$ cat src/rtl/tm1638_pkg.sv
// Shared types and constants for the TM1638 device-side responder.
package tm1638_pkg;

  typedef enum logic [2:0] {
    IDLE,
    CMD,
    WRITE,
    READ,
    IGNORE
  } state_e;

  localparam logic [1:0] CMD_DATA = 2'b01;
  localparam logic [1:0] CMD_CTRL = 2'b10;
  localparam logic [1:0] CMD_ADDR = 2'b11;

  localparam int READ_BIT  = 1;
  localparam int FIXED_BIT = 2;
  localparam int RAM_DEPTH = 16;

  // Key-scan byte j: bit0 = keys[7-j], bit4 = keys[3-j]; bytes past the 4th are zero.
  function automatic logic [7:0] key_byte(input logic [7:0] k, input logic [2:0] idx);
    case (idx)
      3'd0:    key_byte = {3'b000, k[3], 3'b000, k[7]};
      3'd1:    key_byte = {3'b000, k[2], 3'b000, k[6]};
      3'd2:    key_byte = {3'b000, k[1], 3'b000, k[5]};
      3'd3:    key_byte = {3'b000, k[0], 3'b000, k[4]};
      default: key_byte = 8'h00;
    endcase
  endfunction

endpackage

$ cat src/rtl/tm1638_bit_shifter.sv
// Input synchronizers, edge detection, LSB-first receive shifter and
// fall-advanced transmit shifter for the TM1638 serial link.
module tm1638_bit_shifter #(
  parameter int SYNC_STAGES = 2
) (
  input  logic       clock,
  input  logic       reset,
  input  logic       tm_strobe,
  input  logic       tm_clock,
  input  logic       tm_dio_in,
  input  logic       rx_enable,
  input  logic       tx_enable,
  input  logic [7:0] tx_data,
  output logic       stb_fall,
  output logic       stb_rise,
  output logic       clk_fall,
  output logic       byte_done,
  output logic [7:0] rx_byte,
  output logic       tx_load,
  output logic       tx_bit
);

  logic [SYNC_STAGES-1:0] stb_sync_q, stb_sync_d;
  logic [SYNC_STAGES-1:0] clk_sync_q, clk_sync_d;
  logic [SYNC_STAGES-1:0] dio_sync_q, dio_sync_d;
  logic                   stb_prev_q, stb_prev_d;
  logic                   clk_prev_q, clk_prev_d;
  logic [7:0]             rx_shift_q, rx_shift_d;
  logic [2:0]             rx_cnt_q, rx_cnt_d;
  logic                   byte_done_q, byte_done_d;
  logic [7:0]             tx_shift_q, tx_shift_d;
  logic [2:0]             tx_cnt_q, tx_cnt_d;
  logic                   tx_started_q, tx_started_d;
  logic                   stb_s, clk_s, dio_s, clk_rise;

  assign stb_s = stb_sync_q[SYNC_STAGES-1];
  assign clk_s = clk_sync_q[SYNC_STAGES-1];
  assign dio_s = dio_sync_q[SYNC_STAGES-1];

  // Clock edges only count while STB is low, which also lets an STB rise win a tie.
  assign stb_fall = stb_prev_q & ~stb_s;
  assign stb_rise = ~stb_prev_q & stb_s;
  assign clk_rise = ~clk_prev_q & clk_s & ~stb_s;
  assign clk_fall = clk_prev_q & ~clk_s & ~stb_s;

  assign tx_load   = tx_enable & clk_fall & (~tx_started_q | (tx_cnt_q == 3'd7));
  assign byte_done = byte_done_q;
  assign rx_byte   = rx_shift_q;
  assign tx_bit    = tx_shift_q[0];

  always_comb begin
    stb_sync_d   = {stb_sync_q[SYNC_STAGES-2:0], tm_strobe};
    clk_sync_d   = {clk_sync_q[SYNC_STAGES-2:0], tm_clock};
    dio_sync_d   = {dio_sync_q[SYNC_STAGES-2:0], tm_dio_in};
    stb_prev_d   = stb_s;
    clk_prev_d   = clk_s;
    rx_shift_d   = rx_shift_q;
    rx_cnt_d     = rx_cnt_q;
    byte_done_d  = 1'b0;
    tx_shift_d   = tx_shift_q;
    tx_cnt_d     = tx_cnt_q;
    tx_started_d = tx_started_q;

    if (stb_fall || stb_rise) begin
      rx_cnt_d     = 3'd0;
      tx_shift_d   = 8'h00;
      tx_cnt_d     = 3'd0;
      tx_started_d = 1'b0;
    end else begin
      if (clk_rise && rx_enable) begin
        rx_shift_d  = {dio_s, rx_shift_q[7:1]};
        rx_cnt_d    = rx_cnt_q + 3'd1;
        byte_done_d = (rx_cnt_q == 3'd7);
      end
      if (tx_enable && clk_fall) begin
        if (tx_load) begin
          tx_shift_d   = tx_data;
          tx_cnt_d     = 3'd0;
          tx_started_d = 1'b1;
        end else begin
          tx_shift_d = {1'b0, tx_shift_q[7:1]};
          tx_cnt_d   = tx_cnt_q + 3'd1;
        end
      end
    end
  end

  always_ff @(posedge clock or negedge reset) begin
    if (!reset) begin
      stb_sync_q   <= '1;
      clk_sync_q   <= '1;
      dio_sync_q   <= '0;
      stb_prev_q   <= 1'b1;
      clk_prev_q   <= 1'b1;
      rx_shift_q   <= 8'h00;
      rx_cnt_q     <= 3'd0;
      byte_done_q  <= 1'b0;
      tx_shift_q   <= 8'h00;
      tx_cnt_q     <= 3'd0;
      tx_started_q <= 1'b0;
    end else begin
      stb_sync_q   <= stb_sync_d;
      clk_sync_q   <= clk_sync_d;
      dio_sync_q   <= dio_sync_d;
      stb_prev_q   <= stb_prev_d;
      clk_prev_q   <= clk_prev_d;
      rx_shift_q   <= rx_shift_d;
      rx_cnt_q     <= rx_cnt_d;
      byte_done_q  <= byte_done_d;
      tx_shift_q   <= tx_shift_d;
      tx_cnt_q     <= tx_cnt_d;
      tx_started_q <= tx_started_d;
    end
  end

endmodule

$ cat src/rtl/tm1638_responder.sv
// TM1638 slave: command decode, 16-byte display RAM, display/LED mapping
// and key-scan readback.
module tm1638_responder
  import tm1638_pkg::*;
#(
  parameter int         SYNC_STAGES      = 2,
  parameter logic [2:0] RESET_BRIGHTNESS = 3'd0
) (
  input  logic       clock,
  input  logic       reset,
  input  logic       tm_strobe,
  input  logic       tm_clock,
  input  logic       tm_dio_in,
  output logic       tm_dio_out,
  output logic       tm_dio_oe,
  input  logic [7:0] keys,
  output logic [7:0] display0,
  output logic [7:0] display1,
  output logic [7:0] display2,
  output logic [7:0] display3,
  output logic [7:0] display4,
  output logic [7:0] display5,
  output logic [7:0] display6,
  output logic [7:0] display7,
  output logic [7:0] leds,
  output logic       display_on,
  output logic [2:0] brightness,
  output logic       frame_strobe
);

  state_e     state_q, state_d;
  logic [3:0] addr_q, addr_d;
  logic       fixed_q, fixed_d;
  logic [7:0] ram_q [RAM_DEPTH];
  logic [7:0] ram_d [RAM_DEPTH];
  logic       on_q, on_d;
  logic [2:0] bright_q, bright_d;
  logic       oe_q, oe_d;
  logic       wrote_q, wrote_d;
  logic       frame_q, frame_d;
  logic [7:0] keys_q, keys_d;
  logic [2:0] rd_idx_q, rd_idx_d;
  logic [7:0] disp [8];

  logic       stb_fall, stb_rise, clk_fall, byte_done, tx_load, tx_bit;
  logic [7:0] rx_byte;

  tm1638_bit_shifter #(
    .SYNC_STAGES(SYNC_STAGES)
  ) u_shifter (
    .clock     (clock),
    .reset     (reset),
    .tm_strobe (tm_strobe),
    .tm_clock  (tm_clock),
    .tm_dio_in (tm_dio_in),
    .rx_enable (~oe_q),
    .tx_enable (state_q == READ),
    .tx_data   (key_byte(keys_q, rd_idx_q)),
    .stb_fall  (stb_fall),
    .stb_rise  (stb_rise),
    .clk_fall  (clk_fall),
    .byte_done (byte_done),
    .rx_byte   (rx_byte),
    .tx_load   (tx_load),
    .tx_bit    (tx_bit)
  );

  always_comb begin
    state_d  = state_q;
    addr_d   = addr_q;
    fixed_d  = fixed_q;
    ram_d    = ram_q;
    on_d     = on_q;
    bright_d = bright_q;
    oe_d     = oe_q;
    wrote_d  = wrote_q;
    frame_d  = 1'b0;
    keys_d   = keys_q;
    rd_idx_d = rd_idx_q;

    if (stb_fall) begin
      state_d  = CMD;
      wrote_d  = 1'b0;
      rd_idx_d = 3'd0;
    end else if (stb_rise) begin
      // A half-received byte is simply dropped; only completed writes flag a frame.
      state_d = IDLE;
      oe_d    = 1'b0;
      frame_d = wrote_q;
    end else begin
      case (state_q)
        CMD: begin
          if (byte_done) begin
            case (rx_byte[7:6])
              CMD_DATA: begin
                fixed_d = rx_byte[FIXED_BIT];
                if (rx_byte[READ_BIT]) begin
                  state_d = READ;
                  keys_d  = keys;
                end else begin
                  state_d = IGNORE;
                end
              end
              CMD_CTRL: begin
                on_d     = rx_byte[3];
                bright_d = rx_byte[2:0];
                state_d  = IGNORE;
              end
              CMD_ADDR: begin
                addr_d  = rx_byte[3:0];
                state_d = WRITE;
              end
              default: state_d = IGNORE;
            endcase
          end
        end
        WRITE: begin
          if (byte_done) begin
            ram_d[addr_q] = rx_byte;
            wrote_d       = 1'b1;
            if (!fixed_q) addr_d = addr_q + 4'd1;
          end
        end
        READ: begin
          if (clk_fall) oe_d = 1'b1;
          if (tx_load && rd_idx_q != 3'd4) rd_idx_d = rd_idx_q + 3'd1;
        end
        default: ;
      endcase
    end
  end

  always_ff @(posedge clock or negedge reset) begin
    if (!reset) begin
      state_q  <= IDLE;
      addr_q   <= 4'd0;
      fixed_q  <= 1'b0;
      ram_q    <= '{default: 8'h00};
      on_q     <= 1'b0;
      bright_q <= RESET_BRIGHTNESS;
      oe_q     <= 1'b0;
      wrote_q  <= 1'b0;
      frame_q  <= 1'b0;
      keys_q   <= 8'h00;
      rd_idx_q <= 3'd0;
    end else begin
      state_q  <= state_d;
      addr_q   <= addr_d;
      fixed_q  <= fixed_d;
      ram_q    <= ram_d;
      on_q     <= on_d;
      bright_q <= bright_d;
      oe_q     <= oe_d;
      wrote_q  <= wrote_d;
      frame_q  <= frame_d;
      keys_q   <= keys_d;
      rd_idx_q <= rd_idx_d;
    end
  end

  // Even addresses feed the digits (display7 first); bit 0 of odd addresses feeds the LEDs.
  always_comb begin
    disp = '{default: 8'h00};
    leds = 8'h00;
    for (int k = 0; k < 8; k++) begin
      disp[7-k] = ram_q[2*k];
      leds[7-k] = ram_q[2*k+1][0];
    end
  end

  assign display0     = disp[0];
  assign display1     = disp[1];
  assign display2     = disp[2];
  assign display3     = disp[3];
  assign display4     = disp[4];
  assign display5     = disp[5];
  assign display6     = disp[6];
  assign display7     = disp[7];
  assign display_on   = on_q;
  assign brightness   = bright_q;
  assign tm_dio_oe    = oe_q;
  assign tm_dio_out   = tx_bit;
  assign frame_strobe = frame_q;

endmodule

$ cat config.mk
export PLATFORM = asap7
export DESIGN_NAME = tm1638_responder
export DESIGN_NICKNAME = d
export VERILOG_FILES = /design/src/rtl/tm1638_pkg.sv /design/src/rtl/tm1638_bit_shifter.sv /design/src/rtl/tm1638_responder.sv
export SDC_FILE = /design/constraint.sdc
export NUM_CORES = 1
export LEC_CHECK = 0
export BUFFER_PORTS_ARGS = -buffer_cell BUFx2_ASAP7_75t_R
export CAP_MARGIN = 30
export CELL_PAD_IN_SITES_DETAIL_PLACEMENT = 1
export CELL_PAD_IN_SITES_GLOBAL_PLACEMENT = 1
export CORE_MARGIN = 2
export CORE_UTILIZATION = 35
export CORNER = TC
export DETAILED_ROUTE_END_ITERATION = 8
export GPL_TIMING_DRIVEN = 0
export PLACE_DENSITY = 0.74
export SYNTH_ARGS = -nofsm -noshare
export SYNTH_HDL_FRONTEND = slang
export SYNTH_SLANG_ARGS = --single-unit
$ cat constraint.sdc
# times in ps, capacitances in fF
create_clock -name clock -period 380 [get_ports clock]
set_input_delay 57 -clock clock [delete_from_list [all_inputs] [get_ports clock]]
set_output_delay 57 -clock clock [all_outputs]
set_load 0.5 [all_outputs]
==> flow_summary.json, run 1 <==
{
  "setup_viol": 0,
  "worstPathArrival_ps": 376,
  "wire_per_inst_um": 1.94,
  "setup.worst_path.start_class": "flop",
  "wl_um": 1860,
  "fin_nets": 849,
  "synth_flop_cell": "DFFASRHQNx1",
  "overflow": 0,
  "yosysTopAreaCell": "DFFASRHQNx1",
  "comb_power_share_pct": 13.0,
  "root_buffer": "BUFx4",
  "layoutNonFillerInstCount": 962,
  "vdd_drop_max_mv": 2.36,
  "antenna_left": 0,
  "avgSynthCellArea_um2": 0.149,
  "area_growth_pct": 25.8,
  "synth.top_cell.area_share_pct": 55.1,
  "fin_ws_ps": 69.0,
  "htree_levels": 4,
  "finalPower_mw": 0.768,
  "switching_power_mw": 0.242,
  "p_int_mw": 0.525,
  "layout-drive-gt1-share_pct": 33.6,
  "holdPathStages": 3,
  "vias": 5853,
  "postLayoutCellArea_um2": 110,
  "worstPathMaxFanout": 10,
  "gp_congestion": 0.542,
  "ys_ff_latch": 127,
  "critPathKind": "reg2reg",
  "first_iter_violations": 141,
  "status": "completed",
  "grt_use_total_pct": 5.95,
  "synth_common_cells": "DFFASRHQNx1, INVx1, OA21x2",
  "worst_hold_slack_ps": 6.80,
  "fin_crit_ps": 311,
  "diodes": 0,
  "syn_inst": 585,
  "yosysWarnings": 1,
  "dieArea_um2": 392,
  "seq_power_share_pct": 32.1,
  "hpwlAfterDp_um": 1350,
  "maxSlewViolCount": 0,
  "fillers": 1566,
  "rsz0062_at_grt": "false",
  "dieWidth_um": 19.8,
  "io_pins": 92,
  "synthArstFlopShare_pct": 100,
  "clkSinkCount": 127,
  "yosys.cell_types.count": 36,
  "clockPowerShare_pct": 54.9,
  "final-hold-violation-count": 0,
  "dp_cells": 918,
  "fin_util_pct": 45.5,
  "core_region_area_um2": 242,
  "grt_pass1_wl_um": 2950,
  "post-place-ws_ps": 70.7,
  "cts.path.max_buffers": 2,
  "cts_tree": "done",
  "clk_pin_slew_ps": 15,
  "synth_area_leaders": "DFFASRHQNx1, OA21x2, NAND2x1",
  "portBuffers": 91,
  "placed_area_um2": 104,
  "reg2reg_depth": 8,
  "viasPerCell": 6.08,
  "skew_ps": 5.57,
  "start_util_pct": 36.1,
  "min_path_type": "in2reg",
  "fmax_mhz": 3220,
  "worstMarginPinSlew_ps": 105,
  "grt_pass1_vias": 5449,
  "rows": 57,
  "worstSetupEndpointType": "flop",
  "grt_max_degree": 56,
  "die_y_um": 19.8,
  "p_per_area_nw_per_um2": 6980,
  "cts-buffers-inserted": 17,
  "drc_errors": 0,
  "switching_share_pct": 31.6,
  "synth.most_common_cell": "DFFASRHQNx1",
  "slew_headroom_pct": 67.3,
  "p_leak_nw": 91.1,
  "fin_crit_sh_pct": 81.8,
  "setup_tns_ps": 0,
  "required_ps": 445,
  "firstDrtPassIters": 4,
  "cap_violations": 0,
  "clock_latency_ps": 84,
  "synth-seq-area-share_pct": 55.1,
  "syn_area_um2": 87.4
}
## cells in the final DEF (no fill, tap or decap), types with 2 or more instances in the layout
| cell type | netlist | final |
|---|---|---|
| DFFASRHQNx1 | 127 | 127 |
| TIEHIx1 | 1 | 127 |
| BUFx2 | 14 | 117 |
| INVx1 | 112 | 112 |
| OA21x2 | 86 | 86 |
| NAND2x1 | 80 | 80 |
| NOR2x1 | 26 | 26 |
| AO21x1 | 22 | 22 |
| AND3x1 | 20 | 20 |
| BUFx10 | 0 | 18 |
| AOI21x1 | 13 | 13 |
| BUFx3 | 13 | 13 |
| OR3x1 | 10 | 10 |
| BUFx6f | 9 | 9 |
| AND4x1 | 8 | 8 |
| AND2x2 | 8 | 8 |
| OA211x2 | 6 | 6 |
| OAI22x1 | 5 | 5 |
| BUFx8 | 0 | 5 |
| INVx3 | 0 | 4 |
| OR4x1 | 3 | 3 |
| OR5x1 | 2 | 2 |
| XOR2x2 | 2 | 2 |
| BUFx12f | 2 | 2 |
| XNOR2x2 | 2 | 2 |
| BUFx4 | 0 | 2 |
| INVx5 | 0 | 2 |
| BUFx24 | 0 | 2 |
## registers in the layout (all words and copies together) (netlist names), 4 cells and up
register              count
display4                  8
u_shifter.tx_shift_q      5
addr_q                    4
display1                  8
u_shifter.rx_byte         8
display3                  8
display2                  8
leds                      8
display5                  8
keys_q                    8
display6                  8
display7                  8
display0                  8
## final cells by class
class | instances | area (um^2) | share of cell area [%]
Buffer | 38 | 3.99 | 3.63
Clock buffer | 24 | 4.65 | 4.23
Clock inverter | 7 | 0.583 | 0.530
Inverter | 112 | 4.90 | 4.46
Multi-Input combinational cell | 307 | 30.3 | 27.6
Sequential cell | 127 | 48.1 | 43.8
Tap cell | 114 | 3.32 | 3.02
Tie cell | 127 | 5.55 | 5.05
Timing Repair Buffer | 106 | 8.49 | 7.72
## final timing paths
check / startpoint / end / slack, ps
worst max-delay path: u_shifter.stb_sync_q[1]$_DFF_PN1_ / display2[1]$_DFFE_PN0P_ / 69
worst min-delay path: tm_dio_in / u_shifter.dio_sync_q[0]$_DFF_PN0_ / 7
worst max register to register: u_shifter.stb_sync_q[1]$_DFF_PN1_ / display2[1]$_DFFE_PN0P_ / 69
worst min register to register: u_shifter.dio_sync_q[0]$_DFF_PN0_ / u_shifter.dio_sync_q[1]$_DFF_PN0_ / 47
max in group asynchronous: reset / u_shifter.stb_sync_q[1]$_DFF_PN1_ / 249
min in group asynchronous: reset / display0[4]$_DFFE_PN0P_ / 14
## what timing repair did
action	4_1_cts	5_1_grt
hold endpoints to repair	31	0
endpoints found under the setup margin	0	0
gates resized for setup	0	0
hold buffers	13	0
setup buffers	0	0
## layer usage
| layer | track usage (%) | vias up | wire [um] |
|---|---|---|---|
| M1 | - | 2210 | - |
| M6 | 0 | 0 | 0 |
| M5 | 1.41 | 0 | 39 |
| M2 | 13.6 | 3340 | 763 |
| M4 | 2.17 | 60 | 137 |
| M3 | 11.9 | 243 | 923 |
| M7 | 0 | - | 0 |
## worst max-delay path: stages, from the launching register on
cell and delay, ps:
DFFASRHQNx1 59, BUFx6f 25, XNOR2x1 25, AND5x2 48, BUFx6f 24, AND3x1 27, BUFx3 29, BUFx6f 26
OA21x2 23
## power groups by stage
stage	Combinational [mW]	Clock [mW]	Sequential, mW
global placement	0.0937	0	0.252
detailed placement	0.0974	0	0.252
global route	0.106	0.439	0.247
CTS	0.0999	0.425	0.247
finish	0.0995	0.422	0.247
floorplan	0.0692	0	0.251
## cells by family after synthesis
logic type,Yosys count,synth area share (%)
other,1,0.0500
flip-flops,127,55.1
XOR/XNOR,5,0.934
buffers and inverters,150,10.2
AND/OR/NAND/NOR,162,16.9
adder cells (fa/ha/maj),1,0.150
AO/OA/AOI/OAI,139,16.7
No activity file was read; power rests on OpenSTA's default activity.
==> run 2, diff against run 1 <==
Clock period 380 ps to 290 ps, I/O delays scaled along.
==> run 2 against run 1 <==
The run now ends with setup timing unresolved. First-iteration DRC count fell by 2.8%. Hold slack improved by 4.5 ps. Final cell count rose by 2.0%. Sequential share of layout area fell by 0.98 points. Critical path depth did not move. Total power rose by 28%. Die area did not move. Via count rose by 0.10%. Non-clock buffer count rose by 19. Register-to-register slack got worse by 71 ps. Clock power rose by 24%. Critical endpoint is now display1[7]$_DFFE_PN0P_.
==> flow_summary.json, run 2 (same netlist as run 1, synthesis figures left out) <==
{
  "status": "finished, violations left",
  "violations": "setup timing",
  "hpwlAfterDp_um": 1370,
  "fin_ws_ps": -2.29,
  "finalPower_mw": 0.981,
  "overflow": 0,
  "wire_per_inst_um": 1.93,
  "layout_common_cells": "BUFx2, DFFASRHQNx1, TIEHIx1",
  "first_iter_violations": 137,
  "grt_use_total_pct": 6.05,
  "r2r_end": "display1[7]$_DFFE_PN0P_",
  "regArea_um2": 48.1,
  "setup_viol": 10,
  "cap_violations": 0,
  "io_pins": 92,
  "fin_util_pct": 46.5,
  "fin_crit_sh_pct": 101,
  "cts.path.max_buffers": 2,
  "fillers": 1542,
  "rrSetupSlack_ps": -2,
  "clk_pin_slew_ps": 15,
  "firstDrtPassIters": 4,
  "setup.worst_path.start_class": "flop",
  "portBuffers": 91,
  "core_region_area_um2": 242,
  "cts-buffers-inserted": 17,
  "reg2reg_from": "u_shifter.stb_prev_q$_DFF_PN1_",
  "worstPathMaxFanout": 10,
  "final-hold-violation-count": 0,
  "dieArea_um2": 392,
  "htree_levels": 4,
  "route.m4.wl_um": 117,
  "holdPathStages": 4,
  "layoutNonFillerInstCount": 981,
  "p_per_area_nw_per_um2": 8720,
  "min_path_type": "in2reg",
  "antenna_left": 0,
  "skew_ps": 5.43,
  "wl_um": 1890,
  "dieWidth_um": 19.8,
  "worstSetupEndpointType": "flop",
  "area_growth_pct": 28.7,
  "layout-drive-gt1-share_pct": 35.5,
  "reg2reg_depth": 8,
  "vias": 5859,
  "root_buffer": "BUFx4",
  "startpoint": "u_shifter.stb_prev_q$_DFF_PN1_",
  "cts_tree": "done",
  "multi_input_area_um2": 30.7,
  "fin_crit_ps": 292,
  "maxSlewViolCount": 0,
  "clock_latency_ps": 85,
  "fmax_mhz": 3420,
  "grt_pass1_vias": 5458,
  "vdd_drop_max_mv": 3.60,
  "worstMarginPinSlew_ps": 104,
  "m3_length_um": 959,
  "grt_pass1_wl_um": 2980,
  "worstPathArrival_ps": 358,
  "clkSinkCount": 127,
  "required_ps": 355,
  "dp_cells": 918,
  "crit_end": "display1[7]$_DFFE_PN0P_",
  "grt_max_degree": 56,
  "slew_headroom_pct": 67.3,
  "p_leak_nw": 94.5,
  "rows": 57,
  "fin_nets": 868,
  "drc_errors": 0,
  "critPathKind": "reg2reg",
  "rsz0062_at_grt": "true",
  "wl_m2_um": 766,
  "start_util_pct": 36.1,
  "die_y_um": 19.8,
  "viasPerCell": 5.97,
  "diodes": 0,
  "gp_congestion": 0.535
}
run 2: cell types whose count changed in the layout (fill, tap and decap cells not counted), sizes merged:
cell / previous run / this run
INV: 119 / 122
BUF: 168 / 181
CKINVDC: 0 / 3
run 2: repair_timing:
item | CTS | global route
gates cloned | 1 | 0
setup buffers | 9 | 4
endpoints found under the setup margin | 83 | 72
resized for setup | 10 | 3
hold buffers | 23 | 1
hold endpoints to repair | 32 | 7
pin swaps | 5 | 3
run 2: worst min-delay path by stage:
stage,start,slack [ps],end
after floorplan,reset,17,u_shifter.clk_prev_q$_DFF_PN1_
after global placement,u_shifter.dio_sync_q[0]$_DFF_PN0_,47,u_shifter.dio_sync_q[1]$_DFF_PN0_
after detailed placement,u_shifter.dio_sync_q[0]$_DFF_PN0_,47,u_shifter.dio_sync_q[1]$_DFF_PN0_
after CTS,reset,0.3,display0[7]$_DFFE_PN0P_
after global routing,keys[7],5,keys_q[7]$_DFFE_PN0P_
final,tm_clock,11,u_shifter.clk_sync_q[0]$_DFF_PN1_
run 2: cell type report:
type / instances / area share (%)
clock buffers: 18 / 3.18
well taps: 114 / 2.96
tie cells: 127 / 4.94
clock inverters: 13 / 1.69
repair buffers: 131 / 9.55
plain buffers: 32 / 3.20
multi-input cells: 307 / 27.3
inverters: 112 / 4.36
flip-flops and latches: 127 / 42.8
run 2: power breakdown:
| group | internal, mW | leakage, nW | total, mW | switching, mW |
|---|---|---|---|---|
| clock network | 0.280 | 6.89 | 0.523 | 0.242 |
| logic | 0.0386 | 69.1 | 0.135 | 0.0963 |
| registers | 0.315 | 18.5 | 0.323 | 0.00754 |
run 2: critical path: stages (launching register included):
cell	delay, ps
DFFASRHQNx1	63
BUFx3	24
XNOR2x1	24
AND5x2	42
BUFx6f	23
AND4x1	36
BUFx6f	21
BUFx12f	18
OA21x2	21
run 2: per-layer routing:
metal	GRT usage, %	vias to the layer above	share of wire [%]
M1	-	2249	-
M2	13.7	3311	41
M3	12.4	228	51
M4	2.01	71	6.2
M5	1.42	0	2.4
M6	0	0	0
M7	0	-	0
run 2: per-stage QoR:
step	setup slack, ps	hold WS [ps]	instance area [um^2]	setup TNS (ps)
3_5_place_dp	-15.2	47.4	104	-732
5_1_grt	-8.46	4.83	112	-150
4_1_cts	-2.03	0.346	112	-4.30
2_1_floorplan	0.269	16.8	92.9	0
6_report	-2.29	11.3	112	-16.4
3_3_place_gp	-91.6	47.1	103	-1135
==> run 3, diff against run 2 <==
Settings changed: SYNTH_HIERARCHICAL from default to 1, SYNTH_MINIMUM_KEEP_SIZE from default to 0.
==> run 3 against run 2 <==
The flow still finishes with violations (setup timing). Critical endpoint is now display2[5]$_DFFE_PN0P_. Combinational power is 6% lower. Total power is 4.5% higher. Non-clock buffer count is 47 higher. Routed wire length is 11% higher. Largest cell class unchanged. Setup slack worse by 63 ps. Utilization is 3.0 points higher. Register-to-register slack worse by 63 ps. Critical path type unchanged. Via count is 12% higher. Global-route usage is 0.16 points higher. Largest power group unchanged.
==> flow_summary.json, run 3 <==
{
  "regArea_um2": 49.3,
  "maxSlewViolCount": 0,
  "grt_pass1_wl_um": 3300,
  "critical_path.max_stage_delay_ps": 59,
  "viasPerCell": 6.07,
  "p_int_mw": 0.702,
  "placed_area_um2": 111,
  "diodes": 0,
  "fmax_mhz": 2820,
  "clk_pin_slew_ps": 16,
  "critPathKind": "reg2reg",
  "drc_errors": 0,
  "fin_crit_ps": 355,
  "setup_viol": 90,
  "synth_flop_cell": "DFFASRHQNx1",
  "yosysWarnings": 33,
  "critical_path_buf_inv_count": 4,
  "wl_um": 2100,
  "synth-seq-area-share_pct": 54.0,
  "multi_input_area_um2": 35.5,
  "layout-drive-gt1-share_pct": 41.5,
  "area_growth_pct": 39.0,
  "clockPowerShare_pct": 55.3,
  "seq_power_share_pct": 32.3,
  "worstSetupEndpointType": "flop",
  "synth.top_cell.area_share_pct": 54.0,
  "vias": 6585,
  "antenna_left": 0,
  "overflow": 0,
  "htree_levels": 4,
  "comb_power_share_pct": 12.4,
  "grt_use_total_pct": 6.21,
  "rsz0062_at_grt": "true",
  "slowest_stage": "DFFASRHQNx1",
  "first_iter_violations": 146,
  "switching_share_pct": 31.5,
  "yosysTopAreaCell": "DFFASRHQNx1",
  "setup.worst_path.start_class": "flop",
  "io_pins": 92,
  "min_path_type": "in2async",
  "die_y_um": 20.1,
  "crit_chain": "BUFx4f > AND2x4 > OR2x2 > OR5x1 > BUFx6f > OR4x1 > BUFx6f > BUFx12f > NAND2x2 > OA21x2",
  "required_ps": 353,
  "syn_area_um2": 91.3,
  "core_region_area_um2": 256,
  "wire_per_inst_um": 1.93,
  "worst_path_most_repeated_cell": "BUFx6f",
  "slew_headroom_pct": 60.7,
  "worstPathArrival_ps": 418,
  "violations": "setup timing",
  "cts.path.max_buffers": 2,
  "fillers": 1718,
  "skew_ps": 4.97,
  "finalPower_mw": 1.03,
  "dieArea_um2": 406,
  "fin_nets": 968,
  "gp_congestion": 0.519,
  "yosys.cell_types.count": 37,
  "portBuffers": 91,
  "synth_area_leaders": "DFFASRHQNx1, OA21x2, NAND2x1",
  "worst_hold_slack_ps": 3.20,
  "post-place-ws_ps": -85.8,
  "grt_max_degree": 56,
  "rows": 59,
  "synth_common_cells": "DFFASRHQNx1, INVx1, OA21x2",
  "syn_inst": 629,
  "hpwlAfterDp_um": 1430,
  "root_buffer": "BUFx4",
  "clock_latency_ps": 83,
  "p_leak_nw": 121,
  "status": "finished, violations left",
  "ys_ff_latch": 130,
  "dieWidth_um": 20.1,
  "fin_crit_sh_pct": 122,
  "synthArstFlopShare_pct": 100,
  "start_util_pct": 35.6,
  "switching_power_mw": 0.323,
  "postLayoutCellArea_um2": 127,
  "layout_common_cells": "BUFx2, DFFASRHQNx1, TIEHIx1",
  "worstMarginPinSlew_ps": 126,
  "fin_ws_ps": -64.9,
  "cap_violations": 0,
  "avgSynthCellArea_um2": 0.145,
  "clkSinkCount": 130,
  "critPathTopFamily": "simple AND/OR/NAND/NOR gates",
  "firstDrtPassIters": 4,
  "vdd_drop_max_mv": 3.59,
  "final-hold-violation-count": 0,
  "cts_tree": "done",
  "grt_pass1_vias": 6339,
  "worstPathMaxFanout": 6,
  "p_per_area_nw_per_um2": 8080,
  "cts-buffers-inserted": 17
}
-- run 3: cell type report --
cell class	instances	share of cell area (%)
tie cells	136	4.69
multi-input cells	328	28.0
flip-flops and latches	130	38.8
clock inverters	8	0.609
well taps	118	2.71
repair buffers	174	12.8
plain buffers	36	4.06
inverters	132	4.65
clock buffers	23	3.60
-- run 3: logic make-up (layout without fill, tap and decap cells) --
| group | Yosys count | in the layout | share of synthesized area, % |
|---|---|---|---|
| compound gates | 151 | 151 | 17.2 |
| simple gates | 174 | 174 | 17.8 |
| flops | 130 | 130 | 54.0 |
| other cells | 3 | 136 | 0.144 |
| xor+xnor | 3 | 3 | 0.527 |
| buf+inv | 168 | 373 | 10.3 |
-- run 3: timing repair --
| item | in CTS | in global routing |
|---|---|---|
| gates resized for setup | 27 | 36 |
| endpoints found under the hold margin | 37 | 0 |
| pin swaps | 20 | 11 |
| hold buffers | 27 | 0 |
| cloned | 0 | 2 |
| setup buffers | 42 | 10 |
| setup endpoints to repair | 87 | 86 |
-- run 3: final timing paths --
kind	from	endpoint	slack [ps]	cells after the start
hold / removal	reset	display3[7]$_DFFE_PN0P_	3	3
min in group clock	keys[5]	keys_q[5]$_DFFE_PN0P_	13	4
setup / recovery	u_shifter/stb_prev_q$_DFF_PN1_	display2[5]$_DFFE_PN0P_	-65	10
max in group asynchronous	reset	u_shifter/stb_prev_q$_DFF_PN1_	217	3
setup reg to reg	u_shifter/stb_prev_q$_DFF_PN1_	display2[5]$_DFFE_PN0P_	-65	10
hold reg to reg	u_shifter/dio_sync_q[0]$_DFF_PN0_	u_shifter/dio_sync_q[1]$_DFF_PN0_	43	1
-- run 3: worst register-to-register path, delay by kind of cell, from the launching register on --
kind | cells | stage delay, ps
AO/OA/AOI/OAI | 1 | 23
flip-flops | 1 | 59
AND/OR/NAND/NOR | 5 | 154
buffers and inverters | 4 | 99
-- run 3: per-stage QoR --
step           setup TNS, ps  utilization [%]  std cells
6_report               -3785             49.5       1085
5_1_grt                -4658             49.5       1085
4_1_cts                -3493             48.3       1073
3_5_place_dp           -4218             43.2        973
3_3_place_gp           -4638             42.8        971
2_1_floorplan          -2380                -        762
-- run 3: power by group through the flow --
stage / logic, mW / clock network (mW) / registers (mW)
6_report: 0.127 / 0.567 / 0.331
5_1_grt: 0.135 / 0.594 / 0.332
3_5_place_dp: 0.113 / 0 / 0.339
2_1_floorplan: 0.0774 / 0 / 0.338
4_1_cts: 0.125 / 0.576 / 0.331
3_3_place_gp: 0.109 / 0 / 0.339
-- run 3: per-layer routing --
layer / GRT usage (%) / wire [um] / vias to the layer above
M4: 1.97 / 144 / 57
M1: - / - / 2515
M7: 0 / 0 / -
M6: 0 / 0 / 0
M5: 1.28 / 43 / 0
M2: 13.4 / 811 / 3744
M3: 13.5 / 1100 / 269
